## config.mk

```make
export PLATFORM = ihp-sg13g2
export DESIGN_NAME = cla_serial_subtractor
export DESIGN_NICKNAME = d
export VERILOG_FILES = /design/src/rtl/cla_pkg.sv /design/src/rtl/cla_serial_subtractor_bla_sub2.sv /design/src/rtl/cla_serial_subtractor.sv
export SDC_FILE = /design/constraint.sdc
export NUM_CORES = 1
export LEC_CHECK = 0
export BUFFER_PORTS_ARGS = -buffer_cell sg13g2_buf_2
export CELL_PAD_IN_SITES_DETAIL_PLACEMENT = 0
export CELL_PAD_IN_SITES_GLOBAL_PLACEMENT = 2
export CORE_UTILIZATION = 35
export CTS_CLUSTER_SIZE = 5
export DETAILED_ROUTE_END_ITERATION = 7
export PLACE_DENSITY_LB_ADDON = 0.1
export SLEW_MARGIN = 5
export SYNTH_ARGS = -nofsm -noshare
export SYNTH_HDL_FRONTEND = slang
export SYNTH_SLANG_ARGS = --single-unit
export TNS_END_PERCENT = 10
```

## constraint.sdc

```tcl
create_clock -name clk -period 3.5 [get_ports clk]
set_input_delay 0.35 -clock clk [delete_from_list [all_inputs] [get_ports clk]]
set_output_delay 0.35 -clock clk [all_outputs]
set_load 0.01 [all_outputs]
```

## src/rtl/cla_pkg.sv

```systemverilog
// Shared definitions for the serial borrow-lookahead subtractor.
//  - FSM state encoding (2'd3 is unused and decodes to IDLE)
//  - digit width (bits processed per cycle)
//  - width helpers for the digit counter
package cla_pkg;

   localparam logic [1:0] ST_IDLE = 2'd0;
   localparam logic [1:0] ST_RUN  = 2'd1;
   localparam logic [1:0] ST_DONE = 2'd2;

   localparam int DIGIT_W = 2;

   // Ceiling log2; clog2(1) = 0.
   function automatic int clog2(input int value);
      int r;
      r = 0;
      while ((1 << r) < value) begin
         r = r + 1;
      end
      return r;
   endfunction

   // Digit counter width for a given operand width, never below one bit.
   function automatic int cnt_width(input int width);
      int r;
      r = clog2(width / DIGIT_W);
      if (r < 1) begin
         r = 1;
      end
      return r;
   endfunction

endpackage

```

## src/rtl/cla_serial_subtractor_bla_sub2.sv

```systemverilog
// bla_sub2: combinational 2-bit borrow-lookahead subtractor.
//  a[1:0], b[1:0] : minuend / subtrahend digit
//  bin            : borrow into bit 0
//  d[1:0]         : a - b - bin (mod 4)
//  bout           : borrow out of bit 1
module bla_sub2
   import cla_pkg::*;
(
   input  logic [DIGIT_W-1:0] a,
   input  logic [DIGIT_W-1:0] b,
   input  logic               bin,
   output logic [DIGIT_W-1:0] d,
   output logic               bout
);

   logic [1:0] p_s;
   logic [1:0] g_s;
   logic [2:0] bw_s;

   // Propagate when bits are equal, generate when a=0,b=1; borrows resolved by lookahead.
   always_comb begin
      p_s     = ~(a ^ b);
      g_s     = ~a & b;
      bw_s[0] = bin;
      bw_s[1] = g_s[0] | (p_s[0] & bin);
      bw_s[2] = g_s[1] | (p_s[1] & g_s[0]) | (p_s[1] & p_s[0] & bin);
      d       = a ^ b ^ bw_s[1:0];
      bout    = bw_s[2];
   end

endmodule

```

## src/rtl/cla_serial_subtractor.sv

```systemverilog
// cla_serial_subtractor: digit-serial subtractor, Diff = A - B - Borrow_in,
// two bits per cycle over WIDTH/2 cycles, valid/ready on both sides.
//  clk, rst                  : clock, synchronous active-high reset
//  in_valid/in_ready         : operand handshake (in_ready high only in IDLE)
//  A, B, Borrow_in           : operands, latched on the accept edge
//  out_valid/out_ready       : result handshake (out_valid high only in DONE)
//  Diff, Borrow_out, Overflow: result, held stable until the next run writes it
module cla_serial_subtractor
   import cla_pkg::*;
#(
   parameter int WIDTH = 8
)(
   input  logic             clk,
   input  logic             rst,
   input  logic             in_valid,
   output logic             in_ready,
   input  logic [WIDTH-1:0] A,
   input  logic [WIDTH-1:0] B,
   input  logic             Borrow_in,
   output logic             out_valid,
   input  logic             out_ready,
   output logic [WIDTH-1:0] Diff,
   output logic             Borrow_out,
   output logic             Overflow
);

   localparam int N     = WIDTH / DIGIT_W;
   localparam int CNT_W = cnt_width(WIDTH);
   localparam logic [CNT_W-1:0] LAST_DIGIT = CNT_W'(N - 1);

   if ((WIDTH < 2) || ((WIDTH % 2) != 0)) begin : g_bad_width
      $error("cla_serial_subtractor: WIDTH must be even and >= 2");
   end

   logic [1:0]         state_q, state_d;
   logic [CNT_W-1:0]   cnt_q, cnt_d;
   logic [WIDTH-1:0]   a_q, a_d;
   logic [WIDTH-1:0]   b_q, b_d;
   logic               borrow_q, borrow_d;
   logic [WIDTH-1:0]   diff_q, diff_d;
   logic               bout_q, bout_d;
   logic               ovf_q, ovf_d;

   logic [CNT_W:0]       base_s;
   logic [DIGIT_W-1:0]   dig_a_s;
   logic [DIGIT_W-1:0]   dig_b_s;
   logic [DIGIT_W-1:0]   dig_d_s;
   logic                 dig_bout_s;

   // Bit offset of the current digit: the counter selects bits [2k+1:2k].
   always_comb begin
      base_s  = {cnt_q, 1'b0};
      dig_a_s = a_q[base_s +: DIGIT_W];
      dig_b_s = b_q[base_s +: DIGIT_W];
   end

   bla_sub2 u_digit (
      .a    (dig_a_s),
      .b    (dig_b_s),
      .bin  (borrow_q),
      .d    (dig_d_s),
      .bout (dig_bout_s)
   );

   // Next-state logic: FSM, digit counter, operand and result registers.
   always_comb begin
      state_d  = state_q;
      cnt_d    = cnt_q;
      a_d      = a_q;
      b_d      = b_q;
      borrow_d = borrow_q;
      diff_d   = diff_q;
      bout_d   = bout_q;
      ovf_d    = ovf_q;
      case (state_q)
         ST_RUN: begin
            diff_d[base_s +: DIGIT_W] = dig_d_s;
            borrow_d                  = dig_bout_s;
            if (cnt_q == LAST_DIGIT) begin
               // Last digit carries the result MSB, so the flags settle here.
               bout_d  = dig_bout_s;
               ovf_d   = (a_q[WIDTH-1] ^ b_q[WIDTH-1]) & (dig_d_s[1] ^ a_q[WIDTH-1]);
               cnt_d   = '0;
               state_d = ST_DONE;
            end else begin
               cnt_d   = cnt_q + CNT_W'(1'b1);
               state_d = ST_RUN;
            end
         end
         ST_DONE: begin
            if (out_ready) begin
               state_d = ST_IDLE;
            end else begin
               state_d = ST_DONE;
            end
         end
         default: begin
            // IDLE and the unused encoding both behave as IDLE.
            if (in_valid) begin
               a_d      = A;
               b_d      = B;
               borrow_d = Borrow_in;
               cnt_d    = '0;
               state_d  = ST_RUN;
            end else begin
               state_d  = ST_IDLE;
            end
         end
      endcase
   end

   // State registers with synchronous reset.
   always_ff @(posedge clk) begin
      if (rst) begin
         state_q  <= ST_IDLE;
         cnt_q    <= '0;
         a_q      <= '0;
         b_q      <= '0;
         borrow_q <= 1'b0;
         diff_q   <= '0;
         bout_q   <= 1'b0;
         ovf_q    <= 1'b0;
      end else begin
         state_q  <= state_d;
         cnt_q    <= cnt_d;
         a_q      <= a_d;
         b_q      <= b_d;
         borrow_q <= borrow_d;
         diff_q   <= diff_d;
         bout_q   <= bout_d;
         ovf_q    <= ovf_d;
      end
   end

   assign in_ready   = (state_q != ST_RUN) && (state_q != ST_DONE);
   assign out_valid  = (state_q == ST_DONE);
   assign Diff       = diff_q;
   assign Borrow_out = bout_q;
   assign Overflow   = ovf_q;

endmodule

```

## ihp-sg13g2_excerpts/config.mk

```make
# From ihp-sg13g2/config.mk (excerpt)
# The design's config.mk overrides what is set with ?=.
export DONT_USE_CELLS += \
sg13g2_lgcp_1 \
sg13g2_sighold \
sg13g2_slgcp_1 \
sg13g2_dfrbp_2
export IO_PLACER_V ?= Metal2
export IO_PLACER_H ?= Metal3
export CORE_MARGIN ?= 17.5
export PLACE_DENSITY ?= 0.65
export MIN_ROUTING_LAYER    ?= Metal2
export MAX_ROUTING_LAYER    ?= Metal5
```

## ihp-sg13g2_excerpts/tech.lef

```lef
# From ihp-sg13g2/lef/sg13g2_tech.lef (excerpt)
LAYER Metal2
  TYPE ROUTING ;
  DIRECTION VERTICAL ;
  PITCH 0.48 ;
  WIDTH 0.20 ;
END Metal2
LAYER Metal3
  TYPE ROUTING ;
  DIRECTION HORIZONTAL ;
  PITCH 0.42 ;
  WIDTH 0.20 ;
END Metal3
LAYER Metal4
  TYPE ROUTING ;
  DIRECTION VERTICAL ;
  PITCH 0.48 ;
  WIDTH 0.20 ;
END Metal4
LAYER Metal5
  TYPE ROUTING ;
  DIRECTION HORIZONTAL ;
  PITCH 0.42 ;
  WIDTH 0.20 ;
END Metal5
# From ihp-sg13g2/lef/sg13g2_stdcell.lef (excerpt)
SITE CoreSite
  CLASS CORE ;
  SIZE 0.48 BY 3.78 ;
END CoreSite
```

## ihp-sg13g2_excerpts/setRC.tcl

```tcl
# From ihp-sg13g2/setRC.tcl (excerpt)
# kohm/um and pF/um, for estimates until the routed wires are extracted.
set_layer_rc -layer Metal2 -resistance 2.53519E-03 -capacitance 1.69121E-04
set_layer_rc -layer Metal3 -resistance 1.54329E-03 -capacitance 1.82832E-04
set_layer_rc -layer Metal4 -resistance 6.31424E-04 -capacitance 1.66454E-04
set_layer_rc -layer Metal5 -resistance 6.84051E-04 -capacitance 8.57431E-05
set_wire_rc -signal -resistance 2.07259E-03 -capacitance 1.73072E-04
set_wire_rc -clock -resistance 2.48603E-03 -capacitance 1.44812E-04
```

## ihp-sg13g2_excerpts/cells.lib

```liberty
/* Parts of the Liberty data used for synthesis and timing (excerpt, values as in the source).
   Cells: for some kinds of gate, the type with the most total area after synthesis (run 1). It also
   covers part of the worst setup path after synthesis (run 1). Delay tables are given for some arcs
   of that path, cut to the rows and columns near its slews and loads. Where several tables fit an
   arc's edges, the slowest sets its delay; tables that set no delay on this path are left out.
   Further tables are examples, with their first few index points only. Other cells, attributes and
   tables are omitted. */
/* ihp-sg13g2/lib/sg13g2_stdcell_typ_1p20V_25C.lib */
library (sg13g2_stdcell_typ_1p20V_25C) {
  delay_model : table_lookup;
  capacitive_load_unit (1,pf);
  leakage_power_unit : "1pW";
  time_unit : "1ns";
  voltage_unit : "1V";
  nom_temperature : 25;
  nom_voltage : 1.2;
  operating_conditions (sg13g2_stdcell_typ_1p20V_25C) {
    process : 1;
    temperature : 25;
    voltage : 1.2;
  }
  power_lut_template (POWER_7x7ds1) {
    variable_1 : input_transition_time;
    variable_2 : total_output_net_capacitance;
  }
  lu_table_template (TIMING_DELAY_7x7ds1) {
    variable_1 : input_net_transition;
    variable_2 : total_output_net_capacitance;
  }
  power_lut_template (passive_POWER_7x1ds1) {
    variable_1 : input_transition_time;
  }
  cell (sg13g2_a21o_1) {
    area : 12.7008;
    pin (X) {
      direction : "output";
      function : "((A1*A2)+B1)";
      max_capacitance : 0.3;
      timing () {
        related_pin : "A2";
        timing_sense : positive_unate;
        timing_type : combinational;
        when : "!B1";
        cell_fall (TIMING_DELAY_7x7ds1) {
          index_1 ("0.0186, 0.0966, 0.174");
          index_2 ("0.001, 0.0234");
          values ( \
            "0.100553, 0.165033", \
            "0.131804, 0.196942", \
            "0.153553, 0.220067" \
          );
        }
      }
    }
    pin (A1) {
      direction : "input";
      capacitance : 0.00271758;
      rise_capacitance : 0.00270998;
      fall_capacitance : 0.00272519;
    }
    pin (A2) {
      direction : "input";
      capacitance : 0.00280734;
      rise_capacitance : 0.00285139;
      fall_capacitance : 0.00276328;
    }
    pin (B1) {
      direction : "input";
      capacitance : 0.00263163;
      rise_capacitance : 0.00269596;
      fall_capacitance : 0.00256731;
    }
  }
  cell (sg13g2_a21oi_1) {
    area : 9.072;
    cell_leakage_power : 114.477;
    pin (Y) {
      direction : "output";
      function : "!((A1*A2)+B1)";
      max_capacitance : 0.3;
      internal_power () {
        related_pin : "B1";
        rise_power (POWER_7x7ds1) {
          index_1 ("0.0186, 0.0966");
          index_2 ("0.001, 0.0234, 0.039");
          values ( \
            "0.00220478, 0.00264468, 0.0026041", \
            "0.00214634, 0.00240001, 0.00244723" \
          );
        }
      }
    }
    pin (A1) {
      direction : "input";
      capacitance : 0.00301392;
      rise_capacitance : 0.00298592;
      fall_capacitance : 0.00304192;
    }
    pin (A2) {
      direction : "input";
      capacitance : 0.00304949;
      rise_capacitance : 0.00309582;
      fall_capacitance : 0.00300316;
    }
    pin (B1) {
      direction : "input";
      capacitance : 0.00287829;
      rise_capacitance : 0.0029488;
      fall_capacitance : 0.00280779;
    }
  }
  cell (sg13g2_buf_16) {
    area : 45.36;
    pin (X) {
      direction : "output";
      function : "A";
      max_capacitance : 4.8;
      timing () {
        related_pin : "A";
        timing_sense : positive_unate;
        timing_type : combinational;
        cell_rise (TIMING_DELAY_7x7ds1) {
          index_1 ("0.0186, 0.0966");
          index_2 ("0.001, 0.3744, 0.624");
          values ( \
            "0.0559696, 0.129942, 0.174003", \
            "0.09361, 0.168776, 0.212744" \
          );
        }
      }
    }
    pin (A) {
      direction : "input";
      capacitance : 0.0170499;
      rise_capacitance : 0.0173358;
      fall_capacitance : 0.016764;
    }
  }
  cell (sg13g2_dfrbpq_1) {
    area : 48.9888;
    cell_leakage_power : 510.516;
    pin (Q) {
      direction : "output";
      function : "IQ";
      max_capacitance : 0.3;
      timing () {
        related_pin : "CLK";
        timing_sense : non_unate;
        timing_type : rising_edge;
        cell_rise (TIMING_DELAY_7x7ds1) {
          index_1 ("0.0186, 0.0966, 0.174");
          index_2 ("0.001, 0.0234");
          values ( \
            "0.156312, 0.221556", \
            "0.193883, 0.259702", \
            "0.219552, 0.28525" \
          );
        }
      }
    }
    pin (CLK) {
      direction : "input";
      capacitance : 0.00276968;
      rise_capacitance : 0.00296935;
      fall_capacitance : 0.00253673;
      internal_power () {
        rise_power (passive_POWER_7x1ds1) {
          index_1 ("0.0186, 0.0966");
          values ( \
            "0.0110468, 0.0106605" \
          );
        }
      }
    }
    pin (D) {
      direction : "input";
      capacitance : 0.00141962;
      rise_capacitance : 0.00140953;
      fall_capacitance : 0.00142972;
    }
    pin (RESET_B) {
      direction : "input";
      capacitance : 0.00508666;
      rise_capacitance : 0.00509659;
      fall_capacitance : 0.00507838;
    }
    ff (IQ,IQN) {
      clear : "RESET_B'";
      clocked_on : "CLK";
      next_state : "D";
    }
  }
  cell (sg13g2_mux4_1) {
    area : 38.1024;
    cell_leakage_power : 464.975;
    pin (X) {
      direction : "output";
      function : "(A0*(!S0*!S1))+(A1*(S0*!S1))+(A2*(!S0*S1))+(A3*(S0*S1))";
      max_capacitance : 0.3;
      timing () {
        related_pin : "S0";
        timing_sense : negative_unate;
        timing_type : combinational;
        when : "(A2 * !A3 * S1)";
        cell_fall (TIMING_DELAY_7x7ds1) {
          index_1 ("0.0186, 0.0966");
          index_2 ("0.001, 0.0234, 0.039");
          values ( \
            "0.194835, 0.275779, 0.316005", \
            "0.234428, 0.315231, 0.355565" \
          );
        }
      }
    }
    pin (A0) {
      direction : "input";
      capacitance : 0.0027824;
      rise_capacitance : 0.00282588;
      fall_capacitance : 0.00273892;
    }
    pin (A1) {
      direction : "input";
      capacitance : 0.00275974;
      rise_capacitance : 0.00280055;
      fall_capacitance : 0.00271894;
    }
    pin (A2) {
      direction : "input";
      capacitance : 0.00278105;
      rise_capacitance : 0.0028228;
      fall_capacitance : 0.0027393;
    }
    pin (A3) {
      direction : "input";
      capacitance : 0.00284281;
      rise_capacitance : 0.00288339;
      fall_capacitance : 0.00280222;
    }
    pin (S0) {
      direction : "input";
      capacitance : 0.00824878;
      rise_capacitance : 0.00983066;
      fall_capacitance : 0.0066669;
    }
    pin (S1) {
      direction : "input";
      capacitance : 0.00501805;
      rise_capacitance : 0.0050733;
      fall_capacitance : 0.0049628;
    }
  }
  cell (sg13g2_nand2_1) {
    area : 7.2576;
    cell_leakage_power : 81.2456;
    pin (Y) {
      direction : "output";
      function : "!(A*B)";
      max_capacitance : 0.3;
    }
    pin (A) {
      direction : "input";
      capacitance : 0.00288593;
      rise_capacitance : 0.00292764;
      fall_capacitance : 0.00284422;
    }
    pin (B) {
      direction : "input";
      capacitance : 0.00297812;
      rise_capacitance : 0.00309603;
      fall_capacitance : 0.0028602;
    }
  }
  cell (sg13g2_nand2b_2) {
    area : 14.5152;
    pin (Y) {
      direction : "output";
      function : "!(!A_N*B)";
      max_capacitance : 0.6;
      timing () {
        related_pin : "A_N";
        timing_sense : positive_unate;
        timing_type : combinational;
        cell_fall (TIMING_DELAY_7x7ds1) {
          index_1 ("0.0186, 0.0966");
          index_2 ("0.001, 0.0468, 0.078");
          values ( \
            "0.0842136, 0.188233, 0.254974", \
            "0.122387, 0.226631, 0.293458" \
          );
        }
      }
    }
    pin (A_N) {
      direction : "input";
      capacitance : 0.00219968;
      rise_capacitance : 0.00223209;
      fall_capacitance : 0.00216728;
    }
    pin (B) {
      direction : "input";
      capacitance : 0.00561566;
      rise_capacitance : 0.00570838;
      fall_capacitance : 0.00552294;
    }
  }
  cell (sg13g2_nor4_1) {
    area : 10.8864;
    pin (Y) {
      direction : "output";
      function : "!(A+B+C+D)";
      max_capacitance : 0.3;
      timing () {
        related_pin : "B";
        timing_sense : negative_unate;
        timing_type : combinational;
        cell_rise (TIMING_DELAY_7x7ds1) {
          index_1 ("0.0186, 0.0966");
          index_2 ("0.001, 0.0234, 0.039");
          values ( \
            "0.110973, 0.377816, 0.561058", \
            "0.136035, 0.404107, 0.587948" \
          );
        }
      }
      timing () {
        related_pin : "C";
        timing_sense : negative_unate;
        timing_type : combinational;
        cell_fall (TIMING_DELAY_7x7ds1) {
          index_1 ("0.0186, 0.0966, 0.174");
          index_2 ("0.001, 0.0234, 0.039");
          values ( \
            "0.0292068, 0.0805655, 0.115359", \
            "0.0591846, 0.127837, 0.164971", \
            "0.0762581, 0.164032, 0.206986" \
          );
        }
      }
    }
    pin (A) {
      direction : "input";
      capacitance : 0.00298675;
      rise_capacitance : 0.0029524;
      fall_capacitance : 0.00302109;
    }
    pin (B) {
      direction : "input";
      capacitance : 0.003003;
      rise_capacitance : 0.00299387;
      fall_capacitance : 0.00301212;
    }
    pin (C) {
      direction : "input";
      capacitance : 0.00297233;
      rise_capacitance : 0.00298617;
      fall_capacitance : 0.00295848;
    }
    pin (D) {
      direction : "input";
      capacitance : 0.00283259;
      rise_capacitance : 0.00292446;
      fall_capacitance : 0.00274073;
    }
  }
  cell (sg13g2_o21ai_1) {
    area : 9.072;
    cell_leakage_power : 126.64;
    pin (Y) {
      direction : "output";
      function : "!((A1+A2)*B1)";
      max_capacitance : 0.3;
    }
    pin (A1) {
      direction : "input";
      capacitance : 0.00337155;
      rise_capacitance : 0.00346418;
      fall_capacitance : 0.00327892;
    }
    pin (A2) {
      direction : "input";
      capacitance : 0.0033406;
      rise_capacitance : 0.00352754;
      fall_capacitance : 0.00315366;
    }
    pin (B1) {
      direction : "input";
      capacitance : 0.00320963;
      rise_capacitance : 0.00329962;
      fall_capacitance : 0.00311964;
    }
  }
}
```

# Use of the excerpt's cells after synthesis (run 1)
[synth_cell_usage]
columns = ["cell_type", "n", "total_area_um2"]
rows = [
  ["dfrbpq_1", 31, 1518.7],
  ["a21oi_1", 31, 281.2],
  ["nand2_1", 37, 268.5],
  ["mux4_1", 4, 152.4],
  ["o21ai_1", 10, 90.7],
  ["buf_16", 1, 45.4],
  ["nor4_1", 3, 32.7],
  ["nand2b_2", 1, 14.5],
  ["a21o_1", 1, 12.7],
  ["types not in the excerpt (16)", 47, 426.4],
  ["total", 166, 2843.2],
]

# Cell delays on the worst setup path before layout (run 1)
# OpenSTA, ideal clock, no wires.
[synth_launch]
path_kind = "reg2reg"
launch_clock_arrival_ns = 0.0000
[synth_arcs]
columns = ["cell_type", "pins", "edges", "in_slew_ns", "output_load_pF", "cell_delay_ns"]
rows = [
  ["dfrbpq_1", "CLK->Q", "rise->rise", 0.0000, 0.0173, 0.1948],
  ["buf_16", "A->X", "rise->rise", 0.0798, 0.0544, 0.0962],
  ["mux4_1", "S0->X", "rise->fall", 0.0300, 0.0100, 0.2331],
  ["nand2b_2", "A_N->Y", "fall->fall", 0.0599, 0.0088, 0.1220],
  ["a21o_1", "A2->X", "fall->fall", 0.0487, 0.0060, 0.1272],
  ["nor4_1", "B->Y", "fall->rise", 0.0366, 0.0030, 0.1404],
  ["nor4_1", "C->Y", "rise->fall", 0.1191, 0.0014, 0.0656],
]
[synth_path_end]
t_arrival_ns = 0.9795
required_ns = 3.3734
setup_slack_ns = 2.3940

==> metrics.yaml, run 1 <==
place:
  portBuffers: 32
  dp_hpwl_um: 4060
  place.gp.congestion: 0.486
  dp_slack_ns: 2.09
cts:
  cts_buffers: 9
  cts_hold_buf: 0
  clk_path_buf_depth: 2
  cts_tree: "done"
  cts_setup_buffers: 0
  cts_root_buf: "buf_4"
  clock-sinks: 31
  clk_pin_slew_ns: 0.04
  ctsHtreeMaxLevel: 3
  postCtsResizedCells: 0
  clkLatencyLatePin_ns: 0.22
floorplanning:
  die_y_um: 125
  die_x_um: 125
  dieArea_mm2: 0.0157
  coreArea_mm2: 0.00780
  start_util: 0.364
  rows: 23
  ioPinCount: 33
  tapCellCount: 0
synth:
  synth_warnings: 1
  netlist.top_cell.by_area: "dfrbpq_1"
  synth_cell_types: 25
  synth_mux_area_frac: 0.0536
  synth_area_mm2: 0.00284
  synth_seq_area_share: 0.534
  synth-xor-area-share: 0.0204
  syn_avg_cell_area_um2: 17.1
  synth_compound_area_frac: 0.146
  synth_comb_area_leader: "simple AND/OR/NAND/NOR gates"
  synth-simple-area-share: 0.200
  ys_ff_latch: 31
  synth.top_cell.area_share: 0.534
  yosys-top-cells-area: "dfrbpq_1, a21oi_1, nand2_1"
  synthCells: 166
grt:
  track_usage: 0.0475
  grt_antenna_before_repair: 0
  grt_max_degree: 9
  grt_use_metal3: 0.0708
  grt_pass1_wl_um: 7960
  grt-busiest-layer: "Metal2"
  grt_util_metal2: 0.126
  use_metal4: 0
  grt_overflow: 0
  grt_pass1_vias: 1311
timing:
  holdWs_ns: 0.300
  fin_setup_tns_ns: 0
  finalWorstSetupSlack_ns: 2.11
  skew_ns: 0.00605
  slew_headroom: 0.884
  tightestPinTransition_ns: 0.291
  finalCriticalPeriod_ns: 1.39
  fanout_violations: 0
  hold_viol_final: 0
  finalSetupViolCount: 0
  slew_violations: 0
  period_share: 0.398
  grt_setup_unrepaired: "no"
  max_freq_mhz: 718
drt:
  initialDrtViolationCount: 67
  drt-pass1-iter-count: 4
  vias_per_cell: 5.18
  antenna_left: 0
  routedWlPerCell_um: 21.1
  drt_wl_total_um: 5060
  vias: 1243
  drc: 0
worst_setup_path:
  start_kind: "flop"
  cp-end-kind: "flop"
  crit_arrival_ns: 1.49
  critPathKind: "flop to flop"
  r2r_start: "cnt_q[0]"
  worstPathMaxFanout: 6
  crit_required_ns: 3.59
  worst_path_dominant_cell_family: "multiplexers"
  crit_start: "cnt_q[0]"
  cp_num_buf_inv: 1
  worst_path_max_delay_cell: "mux4_1"
  worstPathCellList: "buf_1, mux4_1, nand2b_2, a21oi_2, xnor2_1, a21oi_1"
  cp_slowest_stage_delay_ns: 0.31
final_layout:
  final_nets: 262
  area_growth_pct: 21.7
  diodes: 0
  final_common_cell: "nand2_1"
  drive_above_1_share: 0.188
  mostFrequentLayoutCells: "nand2_1, buf_2, dfrbpq_1, tiehi, a21oi_1"
power_and_ir_drop:
  p_per_area_mw_per_mm2: 219
  finalPower_uw: 757
  ir_drop_mv: 1.46
  p_leak_uw: 0.278
hold_path:
  worstHoldStart: "A[0]"
  min_path_type: "input pin to flop"
status:
  status: "finished, final reports clean"
flow_run:
  drv_cap: 0
## layout make-up
cell class	count	area, um2
sequential	31	1520
inverter	6	32.7
multi-input combinational	121	1190
timing repair buffer	41	356
fill	507	4340
tie	31	225
clock buffer	9	131
clock inverter	1	5.44
## cell usage after synthesis
library cell and count:
nor4_1 3, or2_1 2, and2_1 2, dfrbpq_1 31
nand2b_1 4, inv_1 6, buf_2 2, nor2b_1 8
nand3_1 1, a21oi_2 1, nor3_1 3, o21ai_1 10
a221oi_1 1, mux4_1 4, buf_1 4, nor2_1 6
tiehi 1, buf_16 1, nand2_1 37, xnor2_1 4
a21oi_1 31, a21o_1 1, nor3_2 1, nand2b_2 1
nand2_2 1
## cell families (layout without fill, tap and decap cells)
group,after synthesis,in the layout
other,1,31
and+or+nand+nor,69,69
muxes,4,4
AOI/OAI and AO/OA,44,44
xor gates and xnor gates,4,4
DFF,31,31
buffers and inverters,13,57
## stage by stage
stage	instances	area, um2	utilization
5_1_grt	240	3460	0.443
4_1_cts	240	3460	0.443
6_report	240	3460	0.443
2_1_floorplan	196	3060	-
3_5_place_dp	230	3320	0.426
3_3_place_gp	230	3320	0.426
## worst min-delay path: stages
cell and delay (ns):
buf_2 0.06, nand2_1 0.03, a21oi_1 0.05
## power by group
part | internal (uW) | switching, uW
Sequential | 500 | 7.81
Combinational | 32.6 | 40.7
Clock | 94.6 | 81.4
Total | 627 | 130
## layer usage
metal	wire (um)	up-vias	part of all wire
Metal1	-	709	-
Metal5	0	-	0
Metal3	2140	2	0.42
Metal2	2910	532	0.57
Metal4	10	0	0.0020
## flip-flops by register name, summed over array words and instances (netlist names)
register / cells
a_q: 8
Borrow_out: 1
state_q: 2
Diff: 8
Overflow: 1
b_q: 8
borrow_q: 1
cnt_q: 2
## final timing paths
check	cells after the start	slack, ns	to
worst max-delay path	6	2.11	Diff[3]
worst min-delay path	3	0.30	a_q[0]
worst max register to register	6	2.11	Diff[3]
worst min register to register	2	0.31	Diff[6]
(Power assumes the default switching activity.)
==> run 2: changes to the inputs <==
Clock period 3.5 ns to 1.4 ns, I/O delays scaled along.
==> run 2 against run 1 <==
Against the previous run: maximum frequency rose by 11%; die area did not move; critical path type unchanged; critical path depth fell by 1; largest cell class unchanged.
==> metrics.yaml, run 2 (synthesized netlist as in run 1, its figures left out) <==
power_and_ir_drop:
  p_per_area_mw_per_mm2: 550  # +150%
  ir_drop_mv: 3.00  # +110%
  power.switching_uw: 334  # +160%
  clkPwrFrac: 0.236  # +0.003
  switching_share: 0.175  # +0.00387
  combPwrFrac: 0.095  # -0.002
  p_leak_uw: 0.281  # +1.0%
  seq_power_share: 0.669  # -0.002
  internal-power_uw: 1570  # +150%
  finalPower_uw: 1900  # +150%
worst_setup_path:
  path_depth: 5  # -1
  crit_required_ns: 1.49  # -2.10 ns
  regToRegEndpoint: "Diff[3]"
  crit_start: "cnt_q[0]"
  crit_arrival_ns: 1.34  # -0.15 ns
  cp_slowest_stage_delay_ns: 0.31  # about the same
  worstPathCellList: "mux4_1, nand2b_2, a21oi_2, xnor2_1, a21oi_1"
  worst_path_max_delay_cell: "mux4_1"
  cp_num_buf_inv: 0  # -1
  cp-end-kind: "flop"
  r2r_cells: 5  # -1
  worst_path_dominant_cell_family: "multiplexers"
  critPathKind: "flop to flop"
  start_kind: "flop"
  r2r_start: "cnt_q[0]"
  worstPathMaxFanout: 5  # -1
  endpoint: "Diff[3]"
  r2r_slack_ns: 0.15  # -1.96 ns
floorplanning:
  die_y_um: 125  # unchanged
  coreArea_mm2: 0.00780  # unchanged
  start_util: 0.364  # unchanged
  ioPinCount: 33  # unchanged
  die_x_um: 125  # unchanged
  dieArea_mm2: 0.0157  # unchanged
  tapCellCount: 0  # unchanged
  rows: 23  # unchanged
grt:
  grt_antenna_before_repair: 0  # unchanged
  grt_pass1_vias: 1377  # +5.0%
  track_usage: 0.0514  # +0.00393
  grt_overflow: 0  # unchanged
  grt_pass1_wl_um: 8420  # +5.7%
  grt_max_degree: 9  # unchanged
final_layout:
  diodes: 0  # unchanged
  area_growth_pct: 21.7  # unchanged
  multiInputGateArea_mm2: 0.00119  # unchanged
  postLayoutCoreUtil: 0.443  # unchanged
  mostFrequentLayoutCells: "nand2_1, buf_2, dfrbpq_1, tiehi, a21oi_1"
  final_nets: 262  # unchanged
  final_common_cell: "nand2_1"
  fillerInstances: 494  # -2.6%
  final-seq-area_mm2: 0.00152  # unchanged
  drive_above_1_share: 0.188  # unchanged
drt:
  drc: 0  # unchanged
  initialDrtViolationCount: 60  # -10%
  vias: 1261  # +1.4%
  vias_per_cell: 5.25  # +1.4%
  antenna_left: 0  # unchanged
  routedWlPerCell_um: 22.0  # +4.2%
  drt_wl_total_um: 5270  # +4.2%
  drt-pass1-iter-count: 3  # -1
timing:
  slew_violations: 0  # unchanged
  hold_viol_final: 0  # unchanged
  tightestPinTransition_ns: 0.313  # +0.0218 ns
  period_share: 0.894  # +0.496
  slew_headroom: 0.875  # -0.00871
  skew_ns: 0.00805  # +0.00200 ns
  max_freq_mhz: 799  # +11%
  grt_setup_unrepaired: "no"
  finalSetupViolCount: 0  # unchanged
  fanout_violations: 0  # unchanged
  fin_setup_tns_ns: 0  # unchanged
  finalWorstSetupSlack_ns: 0.148  # -1.96 ns
  finalCriticalPeriod_ns: 1.25  # -0.141 ns
place:
  dp_slack_ns: 0.155  # -1.94 ns
  dp_hpwl_um: 4170  # +2.7%
  portBuffers: 32  # unchanged
  place.gp.congestion: 0.482  # -0.93%
cts:
  postCtsResizedCells: 0  # unchanged
  clock-sinks: 31  # unchanged
  cts_root_buf: "buf_4"
  clk_path_buf_depth: 2  # unchanged
  clk_pin_slew_ns: 0.04  # about the same
  cts_buffers: 9  # unchanged
  cts_setup_buffers: 0  # unchanged
  cts_hold_buf: 0  # unchanged
  clkLatencyLatePin_ns: 0.23  # about the same
  ctsHtreeMaxLevel: 3  # unchanged
  cts_tree: "done"
flow_run:
  drv_cap: 0  # unchanged
status:
  status: "finished, final reports clean"
hold_path:
  min_path_type: "input pin to flop"
[run 2: cell counts in the layout (fill, tap and decap cells not counted)]
No cell type changed its count.
[run 2: worst min path at each step]
stage	startpoint	endpoint	slack, ns	depth (start not counted)
after floorplan	A[0]	a_q[0]	0.25	2
final	B[6]	b_q[6]	0.08	3
after CTS	B[6]	b_q[6]	0.07	3
after global placement	b_q[1]	b_q[1]	0.29	2
after detailed placement	b_q[6]	b_q[6]	0.29	2
after global routing	B[7]	b_q[7]	0.06	3
[run 2: layer usage]
layer   vias to the layer above  GRT usage  routed length (um)
Metal5                        -          0                   0
Metal2                      537      0.131                2930
Metal3                        8     0.0808                2290
Metal4                        0          0                  56
Metal1                      716          -                   -
[run 2: final cells by class]
cell class,instances,share of cell area
tie cells,31,0.0650
flip-flops and latches,31,0.439
clock inverters,1,0.00157
multi-input cells,121,0.345
repair buffers,41,0.103
clock buffers,9,0.0378
inverters,6,0.00944
[run 2: through the flow]
step	area (um2)	hold WS [ns]	cells
detailed placement	3320	0.290	230
global route	3460	0.0561	240
global placement	3320	0.294	230
finish	3460	0.0815	240
CTS	3460	0.0704	240
floorplan	3060	0.245	196
[run 2: worst min-delay path, delay by kind of cell]
family                 cells  cell delay (ns)
AOI/OAI and AO/OA          1             0.05
and+or+nand+nor            1             0.03
buffers and inverters      1             0.06
[run 2: power by group through the flow]
stage,clock [uW],combinational [uW],sequential (uW)
global route,513,201,1270
CTS,470,181,1270
finish,449,180,1270
floorplan,0,134,1280
global placement,0,177,1290
detailed placement,0,180,1290
==> run 3: changes to the inputs <==
Settings changed: CORE_MARGIN set to 24.
Clock period 1.4 ns to 1.16 ns, I/O delays scaled along.
==> run 3 against run 2 <==
Against the previous run: highest routed layer unchanged; sequential share of layout area decreased by 0.76 points; clock power grew 19%; critical path type unchanged; via count increased by 1.7%; the run now ends with setup timing unresolved; register-to-register slack lost 0.15 ns; non-clock buffer count rose by 3; wire length rose by 4.3%; worst hold slack lost 0.021 ns; total power rose by 21%; design area increased by 1.9%.
==> metrics.yaml, run 3 (synthesized netlist as in run 1, its figures left out) <==
cts:
  cts_root_buf: "buf_4"
  clkLatencyLatePin_ns: 0.22  # about the same
  clock-sinks: 31  # unchanged
  clk_path_buf_depth: 2  # unchanged
  ctsHtreeMaxLevel: 3  # unchanged
  cts_tree: "done"
  cts_buffers: 9  # unchanged
  clk_pin_slew_ns: 0.04  # about the same
floorplanning:
  ioPinCount: 33  # unchanged
  dieArea_mm2: 0.0191  # +22%
  die_y_um: 138  # +10%
  tapCellCount: 0  # unchanged
  die_x_um: 138  # +10%
  coreArea_mm2: 0.00780  # unchanged
  rows: 23  # unchanged
  start_util: 0.364  # unchanged
worst_setup_path:
  r2r_cells: 5  # unchanged
  cp-end-kind: "flop"
  worstPathCellList: "mux4_1, nand2b_2, a21o_1, nor4_1, nor4_1"
  worst_path_max_delay_cell: "mux4_1"
  cp_slowest_stage_delay_ns: 0.28  # -0.03 ns
  crit_required_ns: 1.26  # -0.23 ns
  worstPathMaxFanout: 5  # unchanged
  critPathKind: "flop to flop"
  crit_arrival_ns: 1.26  # -0.08 ns
  start_kind: "flop"
  critical_path.most_common_cell: "nor4_1"
grt:
  grt_overflow: 0  # unchanged
  grt_pass1_wl_um: 8490  # +0.86%
  track_usage: 0.0418  # -0.00962
  grt_pass1_vias: 1324  # -3.8%
  grt_use_metal3: 0.0624  # -0.0184
  grt_antenna_before_repair: 0  # unchanged
  grt_max_degree: 9  # unchanged
  use_metal4: 0  # unchanged
  grt_util_metal2: 0.111  # -0.0206
  grt-busiest-layer: "Metal2"
final_layout:
  mostFrequentLayoutCells: "nand2_1, buf_2, tiehi, a21oi_1, dfrbpq_1"
  drive_above_1_share: 0.210  # +0.0224
  diodes: 0  # unchanged
  final_nets: 265  # +1.1%
  fillerInstances: 509  # +3.0%
  finalNonFillerCells: 243  # +1.3%
  final_area_mm2: 0.00353  # +1.9%
  final_common_cell: "nand2_1"
  multiInputGateArea_mm2: 0.00120  # +0.61%
  area_growth_pct: 24.0
  final-seq-area_mm2: 0.00152  # +0.12%
place:
  dp_hpwl_um: 4490  # +7.6%
  dpl_cell_area_mm2: 0.00338  # +1.7%
  portBuffers: 32  # unchanged
  place.gp.congestion: 0.495  # +2.7%
  dp_cells: 233  # +1.3%
drt:
  vias_per_cell: 5.28  # +0.41%
  metal2Wirelength_um: 3060  # +4.4%
  wl_metal4_um: 62  # +11%
  dr_wl_metal3_um: 2380  # +3.9%
  drt-pass1-iter-count: 4  # +1
  vias: 1282  # +1.7%
  drt_wl_total_um: 5490  # +4.3%
  drc: 0  # unchanged
  routedWlPerCell_um: 22.6  # +3.0%
  initialDrtViolationCount: 73  # +22%
  antenna_left: 0  # unchanged
status:
  violations: "setup timing"
  status: "finished, violations left"
timing:
  fin_setup_tns_ns: -0.00113  # -0.00113 ns
  holdWs_ns: 0.0606  # -0.0210 ns
  finalSetupViolCount: 1  # +1
  tightestPinTransition_ns: 0.301  # -0.0128 ns
  hold_viol_final: 0  # unchanged
  finalWorstSetupSlack_ns: -0.00113  # -0.150 ns
  max_freq_mhz: 861  # +7.8%
  fanout_violations: 0  # unchanged
  skew_ns: 0.00466  # -0.00339 ns
  slew_violations: 0  # unchanged
  period_share: 1.00  # +0.107
  slew_headroom: 0.880  # +0.00511
  finalCriticalPeriod_ns: 1.16  # -0.0905 ns
  grt_setup_unrepaired: "yes"
power_and_ir_drop:
  p_per_area_mw_per_mm2: 652  # +19%
  ir_drop_mv: 5.33  # +78%
  p_leak_uw: 0.275  # -2.0%
hold_path:
  min_path_type: "input pin to flop"
  min_path_cells: 3  # unchanged
flow_run:
  drv_cap: 0  # unchanged
-- run 3: worst paths after layout --
path / startpoint / to / slack, ns
setup / recovery: cnt_q[0] / Overflow / -0.001
hold / removal: B[0] / b_q[0] / 0.06
setup reg to reg: cnt_q[0] / Overflow / -0.001
hold reg to reg: Diff[4] / Diff[4] / 0.31
-- run 3: what timing repair did --
item	4_1_cts	5_1_grt
hold buffers	0	0
pin swaps	0	1
endpoints found under the setup margin	11	16
resized for setup	1	2
setup buffers	0	0
-- run 3: area by class of cell --
class	count	area share
clock buffers	9	0.0371
clock inverters	1	0.00154
inverters	6	0.00926
multi-input cells	121	0.340
flip-flops and latches	31	0.431
tie cells	31	0.0638
repair buffers	44	0.117
-- run 3: where the power goes --
group,total [uW],switching [uW],internal (uW)
clock network,533,247,285
registers,1540,26.8,1510
logic,230,120,109
total,2300,395,1900
-- run 3: stage by stage --
| step | utilization | setup WS [ns] | power (uW) |
|---|---|---|---|
| floorplan | - | 0.0540 | 1700 |
| global placement | 0.433 | -0.0596 | 1780 |
| detailed placement | 0.433 | -0.0813 | 1780 |
| CTS | 0.451 | -0.00889 | 2320 |
| global route | 0.452 | -0.0658 | 2410 |
| finish | 0.452 | -0.00113 | 2300 |
-- run 3: per-layer routing --
metal | share of wire | vias up
Metal5 | 0 | -
Metal1 | - | 716
Metal2 | 0.56 | 557
Metal4 | 0.011 | 0
Metal3 | 0.43 | 9
-- run 3: critical path, delay by kind of cell (launching register included) --
kind | cells | cell delay, ns
flip-flops | 1 | 0.25
AND/OR/NAND/NOR | 3 | 0.37
multiplexers | 1 | 0.28
AO/OA/AOI/OAI | 1 | 0.14
